This run uses the IHP SG13G2 PDK with a modified .lib file. The gates' delay, capacitance and power values were changed, so the results differ from those of the original IHP SG13G2. The other PDK files (.lef, .gds, wire RC) are unchanged.

===== src/rtl/mac_pkg.sv =====
// Shared definitions for the mac1 sequencer: FSM states and datapath widths.
package mac_pkg;

  localparam int MAC_DW          = 16;
  localparam int MAC_PW          = 32;
  localparam int MAC_LAT_DEFAULT = 2;

  typedef enum logic [2:0] {
    IDLE,
    CLR,
    RUN,
    DRAIN,
    DONE
  } mac_state_t;

endpackage


===== src/rtl/mac_seq_ctrl.sv =====
// Dot-product job sequencer for the shared mac1 datapath.
// Flow: clear the accumulator, stream len operand pairs, flush the MAC
// pipeline with zero terms, then hold the result until it is consumed.
// Every output is a register; the comb block computes next-cycle values.
module mac_seq_ctrl
  import mac_pkg::*;
#(
  parameter int DW      = MAC_DW,
  parameter int PW      = MAC_PW,
  parameter int LEN_W   = 8,
  parameter int MAC_LAT = MAC_LAT_DEFAULT
) (
  input  logic             clk,
  input  logic             rst_n,
  input  logic             start,
  input  logic [LEN_W-1:0] len,
  output logic             busy,
  input  logic             op_valid,
  output logic             op_ready,
  input  logic [DW-1:0]    op_a,
  input  logic [DW-1:0]    op_b,
  output logic             mac_clr,
  output logic             mac_ce,
  output logic [DW-1:0]    mac_a,
  output logic [DW-1:0]    mac_b,
  input  logic [PW-1:0]    mac_p,
  output logic             res_valid,
  input  logic             res_ready,
  output logic [PW-1:0]    res_data
);

  // Drain counter runs 0..MAC_LAT; the final value marks the capture cycle.
  localparam int DCW = (MAC_LAT < 1) ? 1 : $clog2(MAC_LAT + 1);

  mac_state_t       state, state_n;
  logic [LEN_W-1:0] len_q, len_q_n;
  logic [LEN_W-1:0] cnt, cnt_n;
  logic [DCW-1:0]   dcnt, dcnt_n;
  logic             busy_n, op_ready_n, mac_clr_n, mac_ce_n, res_valid_n;
  logic [DW-1:0]    mac_a_n, mac_b_n;
  logic [PW-1:0]    res_data_n;

  // State, counters and all registered outputs.
  always_ff @(posedge clk or negedge rst_n) begin
    if (!rst_n) begin
      state     <= IDLE;
      len_q     <= '0;
      cnt       <= '0;
      dcnt      <= '0;
      busy      <= 1'b0;
      op_ready  <= 1'b0;
      mac_clr   <= 1'b0;
      mac_ce    <= 1'b0;
      mac_a     <= '0;
      mac_b     <= '0;
      res_valid <= 1'b0;
      res_data  <= '0;
    end else begin
      state     <= state_n;
      len_q     <= len_q_n;
      cnt       <= cnt_n;
      dcnt      <= dcnt_n;
      busy      <= busy_n;
      op_ready  <= op_ready_n;
      mac_clr   <= mac_clr_n;
      mac_ce    <= mac_ce_n;
      mac_a     <= mac_a_n;
      mac_b     <= mac_b_n;
      res_valid <= res_valid_n;
      res_data  <= res_data_n;
    end
  end

  // Next-state and next-output decode; pulses default low, data holds.
  always_comb begin
    state_n     = state;
    len_q_n     = len_q;
    cnt_n       = cnt;
    dcnt_n      = dcnt;
    busy_n      = busy;
    op_ready_n  = 1'b0;
    mac_clr_n   = 1'b0;
    mac_ce_n    = 1'b0;
    mac_a_n     = mac_a;
    mac_b_n     = mac_b;
    res_valid_n = res_valid;
    res_data_n  = res_data;
    case (state)
      IDLE: begin
        if (start) begin
          busy_n = 1'b1;
          cnt_n  = '0;
          if (len != '0) begin
            len_q_n   = len;
            mac_clr_n = 1'b1;
            state_n   = CLR;
          end else begin
            // Empty job: nothing to accumulate, report zero without touching the MAC.
            res_data_n  = '0;
            res_valid_n = 1'b1;
            state_n     = DONE;
          end
        end
      end
      CLR: begin
        op_ready_n = 1'b1;
        state_n    = RUN;
      end
      RUN: begin
        op_ready_n = 1'b1;
        if (op_valid && op_ready) begin
          mac_ce_n = 1'b1;
          mac_a_n  = op_a;
          mac_b_n  = op_b;
          cnt_n    = cnt + 1'b1;
          if (cnt_n == len_q) begin
            op_ready_n = 1'b0;
            dcnt_n     = '0;
            state_n    = DRAIN;
          end
        end
      end
      DRAIN: begin
        // First DRAIN cycle issues the last pair; then MAC_LAT zero terms
        // push it through so mac_p is final by the capture cycle.
        if (dcnt == DCW'(MAC_LAT)) begin
          res_data_n  = mac_p;
          res_valid_n = 1'b1;
          state_n     = DONE;
        end else begin
          mac_ce_n = 1'b1;
          mac_a_n  = '0;
          mac_b_n  = '0;
          dcnt_n   = dcnt + 1'b1;
        end
      end
      DONE: begin
        if (res_ready) begin
          res_valid_n = 1'b0;
          busy_n      = 1'b0;
          state_n     = IDLE;
        end
      end
      default: state_n = IDLE;
    endcase
  end

endmodule


===== config.mk =====
export PLATFORM = ihp-sg13g2
export DESIGN_NAME = mac_seq_ctrl
export DESIGN_NICKNAME = d
export VERILOG_FILES = /design/src/rtl/mac_pkg.sv /design/src/rtl/mac_seq_ctrl.sv
export SDC_FILE = /design/constraint.sdc
export NUM_CORES = 1
export LEC_CHECK = 0
export ABC_AREA = 1
export BUFFER_PORTS_ARGS = -buffer_cell sg13g2_buf_2
export CAP_MARGIN = 15
export CORE_MARGIN = 25
export CORE_UTILIZATION = 39
export DETAILED_ROUTE_END_ITERATION = 8
export LIB_FILES = /design/modified/sg13g2_stdcell_typ_1p20V_25C.lib
export SLEW_MARGIN = 20
export SYNTH_ARGS = -nofsm -noshare
export SYNTH_HDL_FRONTEND = slang
export SYNTH_SLANG_ARGS = --single-unit
export TNS_END_PERCENT = 100

===== constraint.sdc =====
create_clock -name clk -period 4.5 [get_ports clk]
set_clock_uncertainty 0.1 [all_clocks]
set_input_delay 0.45 -clock clk [delete_from_list [all_inputs] [get_ports clk]]
set_output_delay 0.45 -clock clk [all_outputs]
set_load 0.01 [all_outputs]

===== ihp-sg13g2_excerpts/config.mk =====
# Excerpt of ihp-sg13g2/config.mk
# The design's config.mk overrides what is set with ?=.
export DONT_USE_CELLS += \
sg13g2_lgcp_1 \
sg13g2_sighold \
sg13g2_slgcp_1 \
sg13g2_dfrbp_2
export MIN_ROUTING_LAYER    ?= Metal2
export MAX_ROUTING_LAYER    ?= Metal5

===== ihp-sg13g2_excerpts/tech.lef =====
# Excerpt of ihp-sg13g2/lef/sg13g2_tech.lef
LAYER Metal2
  TYPE ROUTING ;
  DIRECTION VERTICAL ;
  PITCH 0.48 ;
  WIDTH 0.20 ;
END Metal2
LAYER Metal3
  TYPE ROUTING ;
  DIRECTION HORIZONTAL ;
  PITCH 0.42 ;
  WIDTH 0.20 ;
END Metal3
LAYER Metal4
  TYPE ROUTING ;
  DIRECTION VERTICAL ;
  PITCH 0.48 ;
  WIDTH 0.20 ;
END Metal4
LAYER Metal5
  TYPE ROUTING ;
  DIRECTION HORIZONTAL ;
  PITCH 0.42 ;
  WIDTH 0.20 ;
END Metal5
# Excerpt of ihp-sg13g2/lef/sg13g2_stdcell.lef
SITE CoreSite
  CLASS CORE ;
  SIZE 0.48 BY 3.78 ;
END CoreSite

===== ihp-sg13g2_excerpts/setRC.tcl =====
# Excerpt of ihp-sg13g2/setRC.tcl
# Resistance in kohm and capacitance in pF, per um of wire. Final timing uses extracted values instead.
set_layer_rc -layer Metal2 -resistance 2.53519E-03 -capacitance 1.69121E-04
set_layer_rc -layer Metal3 -resistance 1.54329E-03 -capacitance 1.82832E-04
set_layer_rc -layer Metal4 -resistance 6.31424E-04 -capacitance 1.66454E-04
set_layer_rc -layer Metal5 -resistance 6.84051E-04 -capacitance 8.57431E-05
set_wire_rc -signal -resistance 2.07259E-03 -capacitance 1.73072E-04
set_wire_rc -clock -resistance 2.48603E-03 -capacitance 1.44812E-04

===== ihp-sg13g2_excerpts/modified/cells.lib =====
/* Modified .lib (not the original IHP SG13G2 values) */
/* An excerpt, not the whole library; the values are the modified ones that the flow read. Cells:
   for some kinds of gate, the type with the most instances after synthesis of run 1. It also covers
   part of the worst setup path after synthesis of run 1. Delay tables are given for some arcs of
   that path, cut to the rows and columns near its slews and loads. Of an arc's conditions, only
   those that set its delay on the path are kept. The other tables are samples, cut to their first
   index points. Other cells, attributes and tables are omitted. */
/* /design/modified/sg13g2_stdcell_typ_1p20V_25C.lib (modified) */
library (sg13g2_stdcell_typ_1p20V_25C) {
  delay_model : table_lookup;
  capacitive_load_unit (1,pf);
  leakage_power_unit : "1pW";
  time_unit : "1ns";
  voltage_unit : "1V";
  nom_voltage : 1.2;
  power_lut_template (POWER_7x7ds1) {
    variable_1 : input_transition_time;
    variable_2 : total_output_net_capacitance;
  }
  lu_table_template (TIMING_DELAY_7x7ds1) {
    variable_1 : input_net_transition;
    variable_2 : total_output_net_capacitance;
  }
  power_lut_template (passive_POWER_7x1ds1) {
    variable_1 : input_transition_time;
  }
  cell (sg13g2_a21o_1) {
    area : 12.7008;
    pin (X) {
      direction : "output";
      function : "((A1*A2)+B1)";
      max_capacitance : 0.3;
      timing () {
        related_pin : "A2";
        timing_sense : positive_unate;
        timing_type : combinational;
        when : "!B1";
        cell_rise (TIMING_DELAY_7x7ds1) {
          index_1 ("0.0186, 0.0966, 0.174");
          index_2 ("0.001, 0.0234");
          values ( \
            "0.130424, 0.239128", \
            "0.181583, 0.29094", \
            "0.218943, 0.329987" \
          );
        }
      }
    }
    pin (A1) {
      direction : "input";
      capacitance : 0.00228277;
    }
    pin (A2) {
      direction : "input";
      capacitance : 0.00235817;
    }
    pin (B1) {
      direction : "input";
      capacitance : 0.00221057;
    }
  }
  cell (sg13g2_a21oi_1) {
    area : 9.072;
    cell_leakage_power : 190.032;
    pin (Y) {
      direction : "output";
      function : "!((A1*A2)+B1)";
      max_capacitance : 0.3;
    }
    pin (A1) {
      direction : "input";
      capacitance : 0.00253169;
    }
    pin (A2) {
      direction : "input";
      capacitance : 0.00256157;
    }
    pin (B1) {
      direction : "input";
      capacitance : 0.00241776;
    }
  }
  cell (sg13g2_buf_2) {
    area : 9.072;
    cell_leakage_power : 448.416;
    pin (X) {
      direction : "output";
      function : "A";
      max_capacitance : 0.6;
    }
    pin (A) {
      direction : "input";
      capacitance : 0.00196444;
    }
  }
  cell (sg13g2_buf_8) {
    area : 23.5872;
    pin (X) {
      direction : "output";
      function : "A";
      max_capacitance : 2.4;
      timing () {
        related_pin : "A";
        timing_sense : positive_unate;
        timing_type : combinational;
        cell_rise (TIMING_DELAY_7x7ds1) {
          index_1 ("0.0186, 0.0966, 0.174");
          index_2 ("0.001, 0.1872, 0.312");
          values ( \
            "0.0592226, 0.136434, 0.182933", \
            "0.0992992, 0.177757, 0.224098", \
            "0.125373, 0.205911, 0.252153" \
          );
        }
      }
    }
    pin (A) {
      direction : "input";
      capacitance : 0.00642433;
    }
  }
  cell (sg13g2_dfrbpq_1) {
    area : 48.9888;
    cell_leakage_power : 832.141;
    pin (Q) {
      direction : "output";
      function : "IQ";
      max_capacitance : 0.3;
      timing () {
        related_pin : "CLK";
        timing_sense : non_unate;
        timing_type : rising_edge;
        cell_rise (TIMING_DELAY_7x7ds1) {
          index_1 ("0.0186, 0.0966, 0.174");
          index_2 ("0.001, 0.0234, 0.039");
          values ( \
            "0.193827, 0.274729, 0.328441", \
            "0.240415, 0.32203, 0.375886", \
            "0.272244, 0.35371, 0.407552" \
          );
        }
      }
    }
    pin (CLK) {
      direction : "input";
      capacitance : 0.00207726;
      internal_power () {
        rise_power (passive_POWER_7x1ds1) {
          index_1 ("0.0186, 0.0966, 0.174");
          values ( \
            "0.0082851, 0.00799537, 0.00801517" \
          );
        }
      }
    }
    pin (D) {
      direction : "input";
      capacitance : 0.00106471;
    }
    pin (RESET_B) {
      direction : "input";
      capacitance : 0.00381499;
    }
    ff (IQ,IQN) {
      clear : "RESET_B'";
      clocked_on : "CLK";
      next_state : "D";
    }
  }
  cell (sg13g2_inv_1) {
    area : 5.4432;
    cell_leakage_power : 177.039;
    pin (Y) {
      direction : "output";
      function : "!(A)";
      max_capacitance : 0.3;
      timing () {
        related_pin : "A";
        timing_sense : negative_unate;
        timing_type : combinational;
        cell_rise (TIMING_DELAY_7x7ds1) {
          index_1 ("0.0186, 0.0966");
          index_2 ("0.001, 0.0234, 0.039");
          values ( \
            "0.0193308, 0.0798031, 0.120449", \
            "0.0374434, 0.119736, 0.162001" \
          );
        }
      }
    }
    pin (A) {
      direction : "input";
      capacitance : 0.00301082;
    }
  }
  cell (sg13g2_mux2_1) {
    area : 18.144;
    cell_leakage_power : 376.899;
    pin (X) {
      direction : "output";
      function : "(!S*A0)+(S*A1)";
      max_capacitance : 0.3;
      timing () {
        related_pin : "A0";
        timing_sense : positive_unate;
        timing_type : combinational;
        cell_rise (TIMING_DELAY_7x7ds1) {
          index_1 ("0.0186, 0.0966");
          index_2 ("0.001, 0.0234, 0.039");
          values ( \
            "0.0855388, 0.162, 0.210062", \
            "0.12399, 0.200812, 0.248977" \
          );
        }
      }
    }
    pin (A0) {
      direction : "input";
      capacitance : 0.0025303;
    }
    pin (A1) {
      direction : "input";
      capacitance : 0.002625;
    }
    pin (S) {
      direction : "input";
      capacitance : 0.00459578;
    }
  }
  cell (sg13g2_nand3_1) {
    area : 9.072;
    cell_leakage_power : 231.912;
    pin (Y) {
      direction : "output";
      function : "!(A*B*C)";
      max_capacitance : 0.3;
      timing () {
        related_pin : "A";
        timing_sense : negative_unate;
        timing_type : combinational;
        cell_fall (TIMING_DELAY_7x7ds1) {
          index_1 ("0.0186, 0.0966");
          index_2 ("0.001, 0.0234");
          values ( \
            "0.0465654, 0.191058", \
            "0.0735858, 0.230106" \
          );
        }
      }
      internal_power () {
        related_pin : "C";
        rise_power (POWER_7x7ds1) {
          index_1 ("0.0186, 0.0966");
          index_2 ("0.001, 0.0234, 0.039");
          values ( \
            "0.00207225, 0.00208275, 0.00204785", \
            "0.00188518, 0.00198874, 0.00198363" \
          );
        }
      }
    }
    pin (A) {
      direction : "input";
      capacitance : 0.00311015;
    }
    pin (B) {
      direction : "input";
      capacitance : 0.00325025;
    }
    pin (C) {
      direction : "input";
      capacitance : 0.0032175;
    }
  }
  cell (sg13g2_nand3b_1) {
    area : 12.7008;
    pin (Y) {
      direction : "output";
      function : "!(!A_N*B*C)";
      max_capacitance : 0.3;
      timing () {
        related_pin : "B";
        timing_sense : negative_unate;
        timing_type : combinational;
        cell_fall (TIMING_DELAY_7x7ds1) {
          index_1 ("0.0186, 0.0966, 0.174");
          index_2 ("0.001, 0.0234, 0.039");
          values ( \
            "0.0596054, 0.203965, 0.30289", \
            "0.0858896, 0.239495, 0.338911", \
            "0.103897, 0.272462, 0.37371" \
          );
        }
      }
    }
    pin (A_N) {
      direction : "input";
      capacitance : 0.00240036;
    }
    pin (B) {
      direction : "input";
      capacitance : 0.00321094;
    }
    pin (C) {
      direction : "input";
      capacitance : 0.00322903;
    }
  }
  cell (sg13g2_nor2_1) {
    area : 7.2576;
    cell_leakage_power : 196.529;
    pin (Y) {
      direction : "output";
      function : "!(A+B)";
      max_capacitance : 0.3;
    }
    pin (A) {
      direction : "input";
      capacitance : 0.00279743;
    }
    pin (B) {
      direction : "input";
      capacitance : 0.00268554;
    }
  }
  cell (sg13g2_nor2_2) {
    area : 10.8864;
    pin (Y) {
      direction : "output";
      function : "!(A+B)";
      max_capacitance : 0.3;
      timing () {
        related_pin : "B";
        timing_sense : negative_unate;
        timing_type : combinational;
        cell_rise (TIMING_DELAY_7x7ds1) {
          index_1 ("0.0186, 0.0966, 0.174");
          index_2 ("0.001, 0.0234");
          values ( \
            "0.0304397, 0.0973309", \
            "0.0505532, 0.130577", \
            "0.0609031, 0.158381" \
          );
        }
      }
    }
    pin (A) {
      direction : "input";
      capacitance : 0.00533905;
    }
    pin (B) {
      direction : "input";
      capacitance : 0.00515597;
    }
  }
  cell (sg13g2_nor4_1) {
    area : 10.8864;
    pin (Y) {
      direction : "output";
      function : "!(A+B+C+D)";
      max_capacitance : 0.3;
      timing () {
        related_pin : "A";
        timing_sense : negative_unate;
        timing_type : combinational;
        cell_rise (TIMING_DELAY_7x7ds1) {
          index_1 ("0.0186, 0.0966, 0.174");
          index_2 ("0.001, 0.0234");
          values ( \
            "0.113553, 0.37495", \
            "0.138338, 0.4005", \
            "0.154852, 0.419422" \
          );
        }
      }
    }
    pin (A) {
      direction : "input";
      capacitance : 0.00274781;
    }
    pin (B) {
      direction : "input";
      capacitance : 0.00276276;
    }
    pin (C) {
      direction : "input";
      capacitance : 0.00273454;
    }
    pin (D) {
      direction : "input";
      capacitance : 0.00260598;
    }
  }
  cell (sg13g2_o21ai_1) {
    area : 9.072;
    cell_leakage_power : 345.727;
    pin (Y) {
      direction : "output";
      function : "!((A1+A2)*B1)";
      max_capacitance : 0.3;
      timing () {
        related_pin : "B1";
        timing_sense : negative_unate;
        timing_type : combinational;
        when : "(!A1 * A2)";
        cell_rise (TIMING_DELAY_7x7ds1) {
          index_1 ("0.0186, 0.0966");
          index_2 ("0.001, 0.0234");
          values ( \
            "0.0259492, 0.102824", \
            "0.0494921, 0.145783" \
          );
        }
      }
      internal_power () {
        related_pin : "B1";
        rise_power (POWER_7x7ds1) {
          index_1 ("0.0186, 0.0966");
          index_2 ("0.001, 0.0234, 0.039");
          values ( \
            "0.0024166, 0.00314943, 0.00313855", \
            "0.00219775, 0.00281263, 0.00286824" \
          );
        }
      }
    }
    pin (A1) {
      direction : "input";
      capacitance : 0.00337155;
    }
    pin (A2) {
      direction : "input";
      capacitance : 0.0033406;
    }
    pin (B1) {
      direction : "input";
      capacitance : 0.00320963;
    }
  }
  cell (sg13g2_or2_1) {
    area : 9.072;
    cell_leakage_power : 152.81;
    pin (X) {
      direction : "output";
      function : "(A+B)";
      max_capacitance : 0.3;
      timing () {
        related_pin : "A";
        timing_sense : positive_unate;
        timing_type : combinational;
        cell_rise (TIMING_DELAY_7x7ds1) {
          index_1 ("0.0186, 0.0966");
          index_2 ("0.001, 0.0234, 0.039");
          values ( \
            "0.0822954, 0.178618, 0.24203", \
            "0.136554, 0.233641, 0.29713" \
          );
        }
      }
    }
    pin (A) {
      direction : "input";
      capacitance : 0.00202437;
    }
    pin (B) {
      direction : "input";
      capacitance : 0.00188364;
    }
  }
  cell (sg13g2_xnor2_1) {
    area : 14.5152;
    cell_leakage_power : 539.505;
    pin (Y) {
      direction : "output";
      function : "!(A^B)";
      max_capacitance : 0.3;
      timing () {
        related_pin : "A";
        timing_sense : non_unate;
        timing_type : combinational;
        cell_rise (TIMING_DELAY_7x7ds1) {
          index_1 ("0.0186, 0.0966, 0.174");
          index_2 ("0.001, 0.0234, 0.039");
          values ( \
            "0.0582038, 0.199464, 0.295691", \
            "0.0876734, 0.233884, 0.330501", \
            "0.105981, 0.263613, 0.361064" \
          );
        }
      }
    }
    pin (A) {
      direction : "input";
      capacitance : 0.00624019;
    }
    pin (B) {
      direction : "input";
      capacitance : 0.00564802;
    }
  }
}

The following results are with the modified .lib, not the original.
== Use of the excerpt's cells after synthesis of run 1 ==
{| class="wikitable"
|+ Instances and area
! cell !! count !! area (µm²)
|-
| dfrbpq_1 || 90 || 4409.0
|-
| inv_1 || 90 || 489.9
|-
| o21ai_1 || 79 || 716.7
|-
| nand3_1 || 68 || 616.9
|-
| nor2_1 || 41 || 297.6
|-
| buf_2 || 9 || 81.6
|-
| nor2_2 || 4 || 43.5
|-
| buf_8 || 3 || 70.8
|-
| mux2_1 || 3 || 54.4
|-
| nor4_1 || 3 || 32.7
|-
| a21oi_1 || 3 || 27.2
|-
| xnor2_1 || 2 || 29.0
|-
| a21o_1 || 2 || 25.4
|-
| nand3b_1 || 2 || 25.4
|-
| or2_1 || 1 || 9.1
|-
| other types (9) || 58 || 477.2
|-
| all cells || 458 || 7406.4
|}

== Cell delays on the worst setup path before layout of run 1 ==
Ideal clock, no wire load.

* Kind: input -> register
* Arrival at the input port: 0.4500 ns

{| class="wikitable"
|+ Arc by arc
! cell !! arc !! edges !! input transition (ns) !! fanout !! load capacitance (pF) !! arc delay (ns)
|-
| nor4_1 || A->Y || fall->rise || 0.0000 || 1 || 0.0024 || 0.1239
|-
| a21o_1 || A2->X || rise->rise || 0.1011 || 3 || 0.0120 || 0.2373
|-
| nand3b_1 || B->Y || rise->fall || 0.0981 || 3 || 0.0105 || 0.1515
|-
| nor2_2 || B->Y || fall->rise || 0.1248 || 2 || 0.0085 || 0.0834
|-
| buf_8 || A->X || rise->rise || 0.0692 || 10 || 0.0339 || 0.0990
|-
| buf_8 || A->X || rise->rise || 0.0344 || 10 || 0.0315 || 0.0800
|-
| nand3_1 || A->Y || rise->fall || 0.0316 || 1 || 0.0031 || 0.0649
|-
| o21ai_1 || B1->Y || fall->rise || 0.0648 || 1 || 0.0011 || 0.0401
|}

* Arrival time: 1.3301 ns
* Required time: 4.2428 ns
* Path slack: 2.9127 ns

The following results are with the modified .lib, not the original.
==> impl_metrics.toml, run 1 <==
[sta]
worst_slew_pin_slew_ns = 0.262
drv_slew = 0
finalHoldViolCount = 0
drv_fanout = 1
max_freq_ghz = 0.419
finalSetupViolCount = 0
fin_crit_sh_pct = 53.0
setup_tns_ns = 0
relSlewSlack_pct = 89.6
period_needed_ns = 2.38
rsz0062_at_grt = "false"

[cts]
cts.sinks = 90
clkSlewWorstSetupHoldPaths_ns = 0.03
root_buffer = "buf_4"
postCtsHoldBufs = 0
cts_setup_buffers = 0
clk_latency_ns = 0.32
htree_levels = 4
cts_tree = "done"
cts_max_path_buffers = 2
ctsResizeCount = 0
cts_buffers = 17

[drt]
dr.pass1.iters = 4
routedWlPerCell_um = 25.2
drt-total-wl_um = 16500
drt-initial-drc-count = 145
viasPerCell = 5.41
dr_total_vias = 3534
ant_nets = 0
drcViolationCount = 0

[floorplan]
fp.dieW_um = 188
io_pins = 146
start_util_pct = 39.6
die_h_um = 188
core_mm2 = 0.0187
rows = 36
well_tap_count = 0
dieArea_mm2 = 0.0353

[cells_and_area]
syn_to_final_growth_pct = 25.6
utilization_pct = 49.8
register_area_mm2 = 0.00441
fillers = 1116
nets = 726
multi_input_area_mm2 = 0.00228
drive_gt1_share_pct = 27.1
n_antenna_cell = 0

[hold_path]
min_path_type = "input pin to flip-flop"
min_path_cells = 3

[synthesis]
syn_area_mm2 = 0.00741
synth.avg_cell_area_um2 = 16.2
synthFlopType = "dfrbpq_1"
synthDistinctLibCells = 24
yosysWarnings = 1
synthCells = 458
synth_nets = 535
synth-seq-area-share_pct = 59.5
ys_ff_latch = 90

[grt]
grt_first_pass_wirelength_um = 25200
grt_pass1_vias = 3729
grtUsageTotal_pct = 6.29
antenna_found_initial = 0
overflow = 0
grt_max_degree = 17

[critical_path]
worst_ep_arrival_time_ns = 2.43
reg2regPathDepth = 15
critPathMaxFanout = 8
crit_chain = "buf_2 > nor4_1 > a21o_1 > nand3b_1 > nor2_2 > buf_1 > buf_1 > buf_1 > buf_1 > buf_1 > nand3_1 > o21ai_1"
cp_common_cell = "buf_1"
crit_type = "input pin to flip-flop"
cpMaxStageDelayCell = "a21o_1"
critPathLaunchType = "input pin"
crit_required_ns = 4.55
cp-end-kind = "flip-flop"
slowest_delay_ns = 0.31

[outcome]
status = "finished with violations"
violations = "max-fanout violations"

[power]
max-vdd-ir-drop_mv = 2.31
power_density_mw_per_mm2 = 292
power_leakage_nw = 966

[place]
globalplace.congestion = 0.533
place_hpwl_um = 13600
portBuffers = 145

[run]
drv_cap = 0
[state kept, by name, indices dropped and copies added, names as in the netlist]
name,flops
busy,1
cnt,8
dcnt,2
len_q,8
mac_a,16
mac_b,16
mac_ce,1
mac_clr,1
op_ready,1
res_data,32
res_valid,1
state,3
[area by class of cell]
class                      count  share of cell area, %
clock buffer                  23                   4.80
timing repair buffer         193                   17.9
sequential                    90                   47.4
inverter                      91                   5.35
multi-input combinational    256                   24.5
[cells by family after synthesis]
logic type	count (synthesis)	share of synthesized area (%)
multiplexers	3	0.735
XOR/XNOR	2	0.392
flip-flops	90	59.5
AO/OA/AOI/OAI	84	10.4
buffers and inverters	112	9.65
AND/OR/NAND/NOR	167	19.3
[final timing paths]
path	from	end	slack [ns]
hold / removal	op_a[11]	mac_a[11]	0.20
setup / recovery	len[2]	res_data[29]	2.12
setup reg to reg	state[2]	res_data[29]	2.17
min in group asynchronous	rst_n	res_data[23]	0.29
max in group asynchronous	rst_n	mac_a[7]	3.18
hold reg to reg	mac_b[6]	mac_b[6]	0.24
[through the flow]
| stage | instance area (um^2) | hold WS [ns] | setup slack (ns) | total power [mW] | instances |
|---|---|---|---|---|---|
| floorplan | 7410 | 0.233 | 2.91 | 1.81 | 458 |
| global placement | 8850 | 0.231 | 1.85 | 2.13 | 630 |
| detailed placement | 8850 | 0.233 | 1.76 | 2.16 | 630 |
| CTS | 9300 | 0.184 | 2.09 | 2.75 | 653 |
| global route | 9300 | 0.153 | 1.86 | 2.91 | 653 |
| finish | 9300 | 0.205 | 2.12 | 2.72 | 653 |
[Yosys cell counts (2+ instances only)]
library cell	n	area (um^2)
nand3_1	68	617
o21ai_1	79	717
nand2_2	2	21.8
nor2_2	4	43.5
nor3_1	11	99.8
xnor2_1	2	29.0
inv_1	90	490
dfrbpq_1	90	4410
mux2_1	3	54.4
a21oi_1	3	27.2
buf_8	3	70.8
buf_2	9	81.6
nor2b_1	7	63.5
a21o_1	2	25.4
nor2_1	41	298
nand3b_1	2	25.4
nor4_1	3	32.7
buf_1	9	65.3
nand2_1	25	181
[critical path: cells and delay by family]
family / cells / cell delay, ns
AO/OA/AOI/OAI: 2 / 0.37
buffers and inverters: 6 / 0.95
AND/OR/NAND/NOR: 4 / 0.68
[routing by layer]
metal   track usage, %  up-vias  wire length [um]
Metal1               -     1922                 -
Metal2            16.2     1576              9270
Metal3            9.68       36              6990
Metal4               0        0               194
Metal5               0        -                 0
[placed cells by master (no fill, tap or decap)]
cell	Yosys	layout
nor2b_2	1	1
o21ai_1	79	79
buf_8	3	16
nor3_2	1	1
buf_4	0	1
buf_1	9	48
inv_2	1	1
buf_2	9	151
mux2_1	3	3
nor2_1	41	41
or2_1	1	1
nor2_2	4	4
nand2_2	2	2
nand3b_1	2	2
a21o_1	2	2
nor4_1	3	3
nand2b_1	1	1
dfrbpq_1	90	90
inv_1	90	90
nor3_1	11	11
a21oi_1	3	3
nor2b_1	7	7
nand3_1	68	68
xnor2_1	2	2
nand2_1	25	25
[report_power, final]
| part | switching [mW] | total (mW) | internal [mW] |
|---|---|---|---|
| combinational | 0.512 | 0.941 | 0.428 |
| clock | 0.166 | 0.581 | 0.414 |
| sequential | 0.0873 | 1.20 | 1.11 |
Note: power is estimated with default switching activity, not from simulation.
==> run 2, diff against run 1 <==
==> constraint.sdc (replaced) <==
create_clock -name clk -period 2.4 [get_ports clk]
set_clock_uncertainty 0.1 [all_clocks]
set_input_delay 0.24 -clock clk [delete_from_list [all_inputs] [get_ports clk]]
set_output_delay 0.24 -clock clk [all_outputs]
set_load 0.01 [all_outputs]
The following results are with the modified .lib, not the original.
==> run 2 against run 1 <==
The flow still finishes with violations (max-fanout violations). Worst hold slack worse by 0.18 ns. Power grew 91%. Cell area grew 12%. Sequential power is 87% higher. Clock power is 88% higher. Via count is 7.7% higher. Register-to-register slack worse by 1.6 ns. Critical path depth is 2 lower. Critical path type unchanged.
==> impl_metrics.toml, run 2 (synthesis results as in run 1) <==
[cts]
clk_latency_ns = 0.32
root_buffer = "buf_4"
cts_setup_buffers = 0
cts.sinks = 90
cts_max_path_buffers = 2
cts_tree = "done"
cts_buffers = 17
clkSlewWorstSetupHoldPaths_ns = 0.03
htree_levels = 4

[drt]
dr.pass1.iters = 4
drt-total-wl_um = 17800
routedWlPerCell_um = 24.9
viasPerCell = 5.30
drcViolationCount = 0
ant_nets = 0
dr_total_vias = 3805
drt-initial-drc-count = 186

[grt]
grt_first_pass_wirelength_um = 26800
grt_max_degree = 17
grt_pass1_vias = 3940
grtUsageTotal_pct = 6.72
antenna_found_initial = 0
overflow = 0

[outcome]
status = "finished with violations"
violations = "max-fanout violations"

[place]
dpl_cell_area_mm2 = 0.00885
place_hpwl_um = 13400
globalplace.congestion = 0.530
portBuffers = 145
pre_cts_slack_ns = 0.319
placedCellCount = 628

[critical_path]
cp_common_cell = "buf_2"
crit_buf_inv = 4
crit_family = "buffers and inverters"
crit_chain = "dlygate4sd3_1 > buf_2 > nor4_1 > a21o_1 > nand3b_1 > nor2_2 > buf_2 > buf_1 > nand3_1 > o21ai_1"
crit_type = "input pin to flip-flop"
crit_required_ns = 2.47
critPathLaunchType = "input pin"
critPathMaxFanout = 8
cpMaxStageDelayCell = "dlygate4sd3_1"
cp-end-kind = "flip-flop"
worst_ep_arrival_time_ns = 2.21
slowest_delay_ns = 0.38

[sta]
worst_slew_pin_slew_ns = 0.254
finalSetupViolCount = 0
fin_crit_sh_pct = 89.2
period_needed_ns = 2.14
max_freq_ghz = 0.467
rsz0062_at_grt = "false"
holdWs_ns = 0.0200
drv_fanout = 1
relSlewSlack_pct = 89.9
setup_tns_ns = 0
setup_ws_ns = 0.259
drv_slew = 0
finalHoldViolCount = 0

[power]
power_leakage_nw = 948
max-vdd-ir-drop_mv = 9.49
power_density_mw_per_mm2 = 501
p_total_mw = 5.20

[cells_and_area]
fillers = 997
nets = 791
top_regs = "res_data: 32 flops, mac_a: 16 flops, mac_b: 16 flops"
final_area_mm2 = 0.0104
regMostFlops = "res_data"
largest_reg_flops = 32
n_antenna_cell = 0
syn_to_final_growth_pct = 40.2
utilization_pct = 55.6
mostFrequentLayoutCells = "buf_2, inv_1, dfrbpq_1, o21ai_1, nand3_1"
layout_commonest_cell = "buf_2"
fin_cells = 718
drive_gt1_share_pct = 25.2

[floorplan]
start_util_pct = 39.6
core_mm2 = 0.0187
well_tap_count = 0
fp.dieW_um = 188
die_h_um = 188
rows = 36
dieArea_mm2 = 0.0353
io_pins = 146

[hold_path]
min_path_type = "input pin to flip-flop"

[run]
drv_cap = 0
run 2: timing repair:
action / in CTS / in global routing
hold endpoints to repair: 65 / 2
gates resized for setup: 0 / 0
hold buffers: 65 / 2
run 2: layout make-up:
type / instances / area, um^2 / share of cell area (%)
clock buffer: 23 / 446 / 4.30
inverter: 91 / 497 / 4.79
multi-input combinational: 256 / 2280 / 22.0
timing repair buffer: 258 / 2750 / 26.5
sequential: 90 / 4410 / 42.5
run 2: power breakdown:
group | switching (mW) | internal [mW]
sequential | 0.166 | 2.08
clock | 0.313 | 0.777
combinational | 0.977 | 0.892
run 2: routing by layer:
layer   share of wire [%]  wire (um)  GRT usage, %
Metal5                  0          0             0
Metal4                1.3        228             0
Metal3                 40       7160          9.86
Metal2                 59      10500          17.9
run 2: path summary, 6_finish.rpt:
path | startpoint | to | slack [ns] | cells after the start
setup / recovery | len[2] | res_data[23] | 0.26 | 10
hold / removal | op_a[1] | mac_a[1] | 0.02 | 3
setup reg to reg | state[1] | res_data[23] | 0.56 | 12
hold reg to reg | mac_a[9] | mac_a[9] | 0.24 | 2
max in group asynchronous | rst_n | res_data[1] | 1.41 | 4
min in group asynchronous | rst_n | mac_b[12] | 0.22 | 2
run 2: worst min-delay path, stage by stage:
cell,delay (ns)
buf_2,0.06
nand3_1,0.04
o21ai_1,0.05
==> run 3, diff against run 2 <==
==> constraint.sdc (replaced) <==
create_clock -name clk -period 2.4 [get_ports clk]
set_clock_uncertainty 0.1 [all_clocks]
set_input_delay 0.48 -clock clk [delete_from_list [all_inputs] [get_ports clk]]
set_output_delay 0.48 -clock clk [all_outputs]
set_load 0.01 [all_outputs]
The following results are with the modified .lib, not the original.
==> run 3 against run 2 <==
The flow still finishes with violations (max-fanout violations). Critical path depth down 1. Core utilization down 5.7 points. Critical path type unchanged. Sequential cell count unchanged. Cell area down 10%. Largest power group unchanged. Largest cell class unchanged. Worst setup slack better by 0.33 ns. Count of clock-buffer cells in the layout unchanged.
==> impl_metrics.toml, run 3 (synthesis results as in run 1) <==
[cells_and_area]
layout_commonest_cell = "buf_2"
syn_to_final_growth_pct = 26.0
n_antenna_cell = 0
fillers = 1091
drive_gt1_share_pct = 28.4
largest_reg_flops = 32
regMostFlops = "res_data"
nets = 728
top_regs = "res_data: 32 flops, mac_a: 16 flops, mac_b: 16 flops"
mostFrequentLayoutCells = "buf_2, inv_1, dfrbpq_1, o21ai_1, nand3_1"

[sta]
fin_crit_sh_pct = 75.5
drv_fanout = 1
max_freq_ghz = 0.552
finalHoldViolCount = 0
worst_slew_pin_slew_ns = 0.252
period_needed_ns = 1.81
finalSetupViolCount = 0
holdWs_ns = 0.236
setup_tns_ns = 0
rsz0062_at_grt = "false"
drv_slew = 0
relSlewSlack_pct = 90.0

[floorplan]
well_tap_count = 0
core_mm2 = 0.0187
fp.dieW_um = 188
rows = 36
io_pins = 146
die_h_um = 188
start_util_pct = 39.6
dieArea_mm2 = 0.0353

[critical_path]
r2r-start = "state[1]"
reg2reg_slack_ns = 0.69
reg2regPathDepth = 12
crit_type = "input pin to flip-flop"
critPathMaxFanout = 8
cp-end-kind = "flip-flop"
worst_ep_arrival_time_ns = 1.88
critPathLaunchType = "input pin"
crit_required_ns = 2.46
timing.rr.end = "res_data[18]"

[place]
place_hpwl_um = 13500
globalplace.congestion = 0.527
portBuffers = 145

[drt]
ant_nets = 0
drt-total-wl_um = 16200
drcViolationCount = 0
routedWlPerCell_um = 24.8
drt-initial-drc-count = 183
viasPerCell = 5.29
dr.pass1.iters = 4
dr_total_vias = 3468

[power]
p_total_mw = 5.13
power_density_mw_per_mm2 = 550
max-vdd-ir-drop_mv = 4.02
power_leakage_nw = 974

[cts]
htree_levels = 4
cts_max_path_buffers = 2
cts_setup_buffers = 0
clkSlewWorstSetupHoldPaths_ns = 0.03
root_buffer = "buf_4"
clk_latency_ns = 0.32
cts_buffers = 17
cts.sinks = 90
ctsResizeCount = 0
cts_tree = "done"
postCtsHoldBufs = 0

[hold_path]
min_path_type = "input pin to flip-flop"
holdPathEnd = "mac_a[2]"
hold_path.startpoint = "op_a[2]"
min_path_cells = 3

[grt]
grt_first_pass_wirelength_um = 24700
antenna_found_initial = 0
overflow = 0
grtUsageTotal_pct = 6.21
grt_max_degree = 17
grt_pass1_vias = 3700

[outcome]
violations = "max-fanout violations"
status = "finished with violations"

[run]
drv_cap = 0
-- run 3: changes by cell type in the layout (fill, tap and decap cells not counted) --
cell / delta
dlygate4sd3_1: -67
buf_2: +5
buf_1: -1
-- run 3: worst max path at each step --
| stage | from | end | slack (ns) | depth (start not counted) |
|---|---|---|---|---|
| after global routing | len[2] | res_data[18] | 0.39 | 9 |
| after detailed placement | len[2] | res_data[11] | 0.21 | 9 |
| after CTS | len[2] | res_data[18] | 0.56 | 9 |
| after global placement | len[2] | res_data[14] | 0.30 | 9 |
| final | len[2] | res_data[18] | 0.59 | 9 |
| after floorplan | len[2] | res_data[10] | 0.78 | 8 |
-- run 3: stage by stage --
step	setup WS (ns)	cell area, um^2	util (%)	cells
final	0.588	9330	49.9	655
after global routing	0.386	9330	49.9	655
after CTS	0.560	9330	49.9	655
after detailed placement	0.207	8880	47.6	632
after global placement	0.300	8880	47.6	632
after floorplan	0.783	7410	-	458
-- run 3: final cells by class --
type                    count  area (um^2)  share of cell area, %
clock buffers              23          446                   4.78
inverters                  91          497                   5.33
multi-input cells         256         2280                   24.5
flip-flops and latches     90         4410                   47.3
repair buffers            195         1690                   18.2
-- run 3: routing by layer --
metal / GRT usage [%] / wire length [um] / vias to the layer above
Metal1: - / - / 1932
Metal2: 15.8 / 9140 / 1506
Metal3: 9.70 / 6970 / 30
Metal4: 0 / 138 / 0
Metal5: 0 / 0 / -
-- run 3: power by group --
group / internal (mW) / total (mW) / switching [mW]
sequential: 2.08 / 2.24 / 0.160
clock: 0.777 / 1.08 / 0.306
combinational: 0.839 / 1.81 / 0.967
-- run 3: worst max-delay path, cell delays in order --
cell      delay [ns]
buf_2           0.07
nor4_1          0.23
a21o_1          0.31
nand3b_1        0.19
nor2_2          0.16
buf_2           0.16
buf_2           0.15
nand3_1         0.09
o21ai_1         0.05
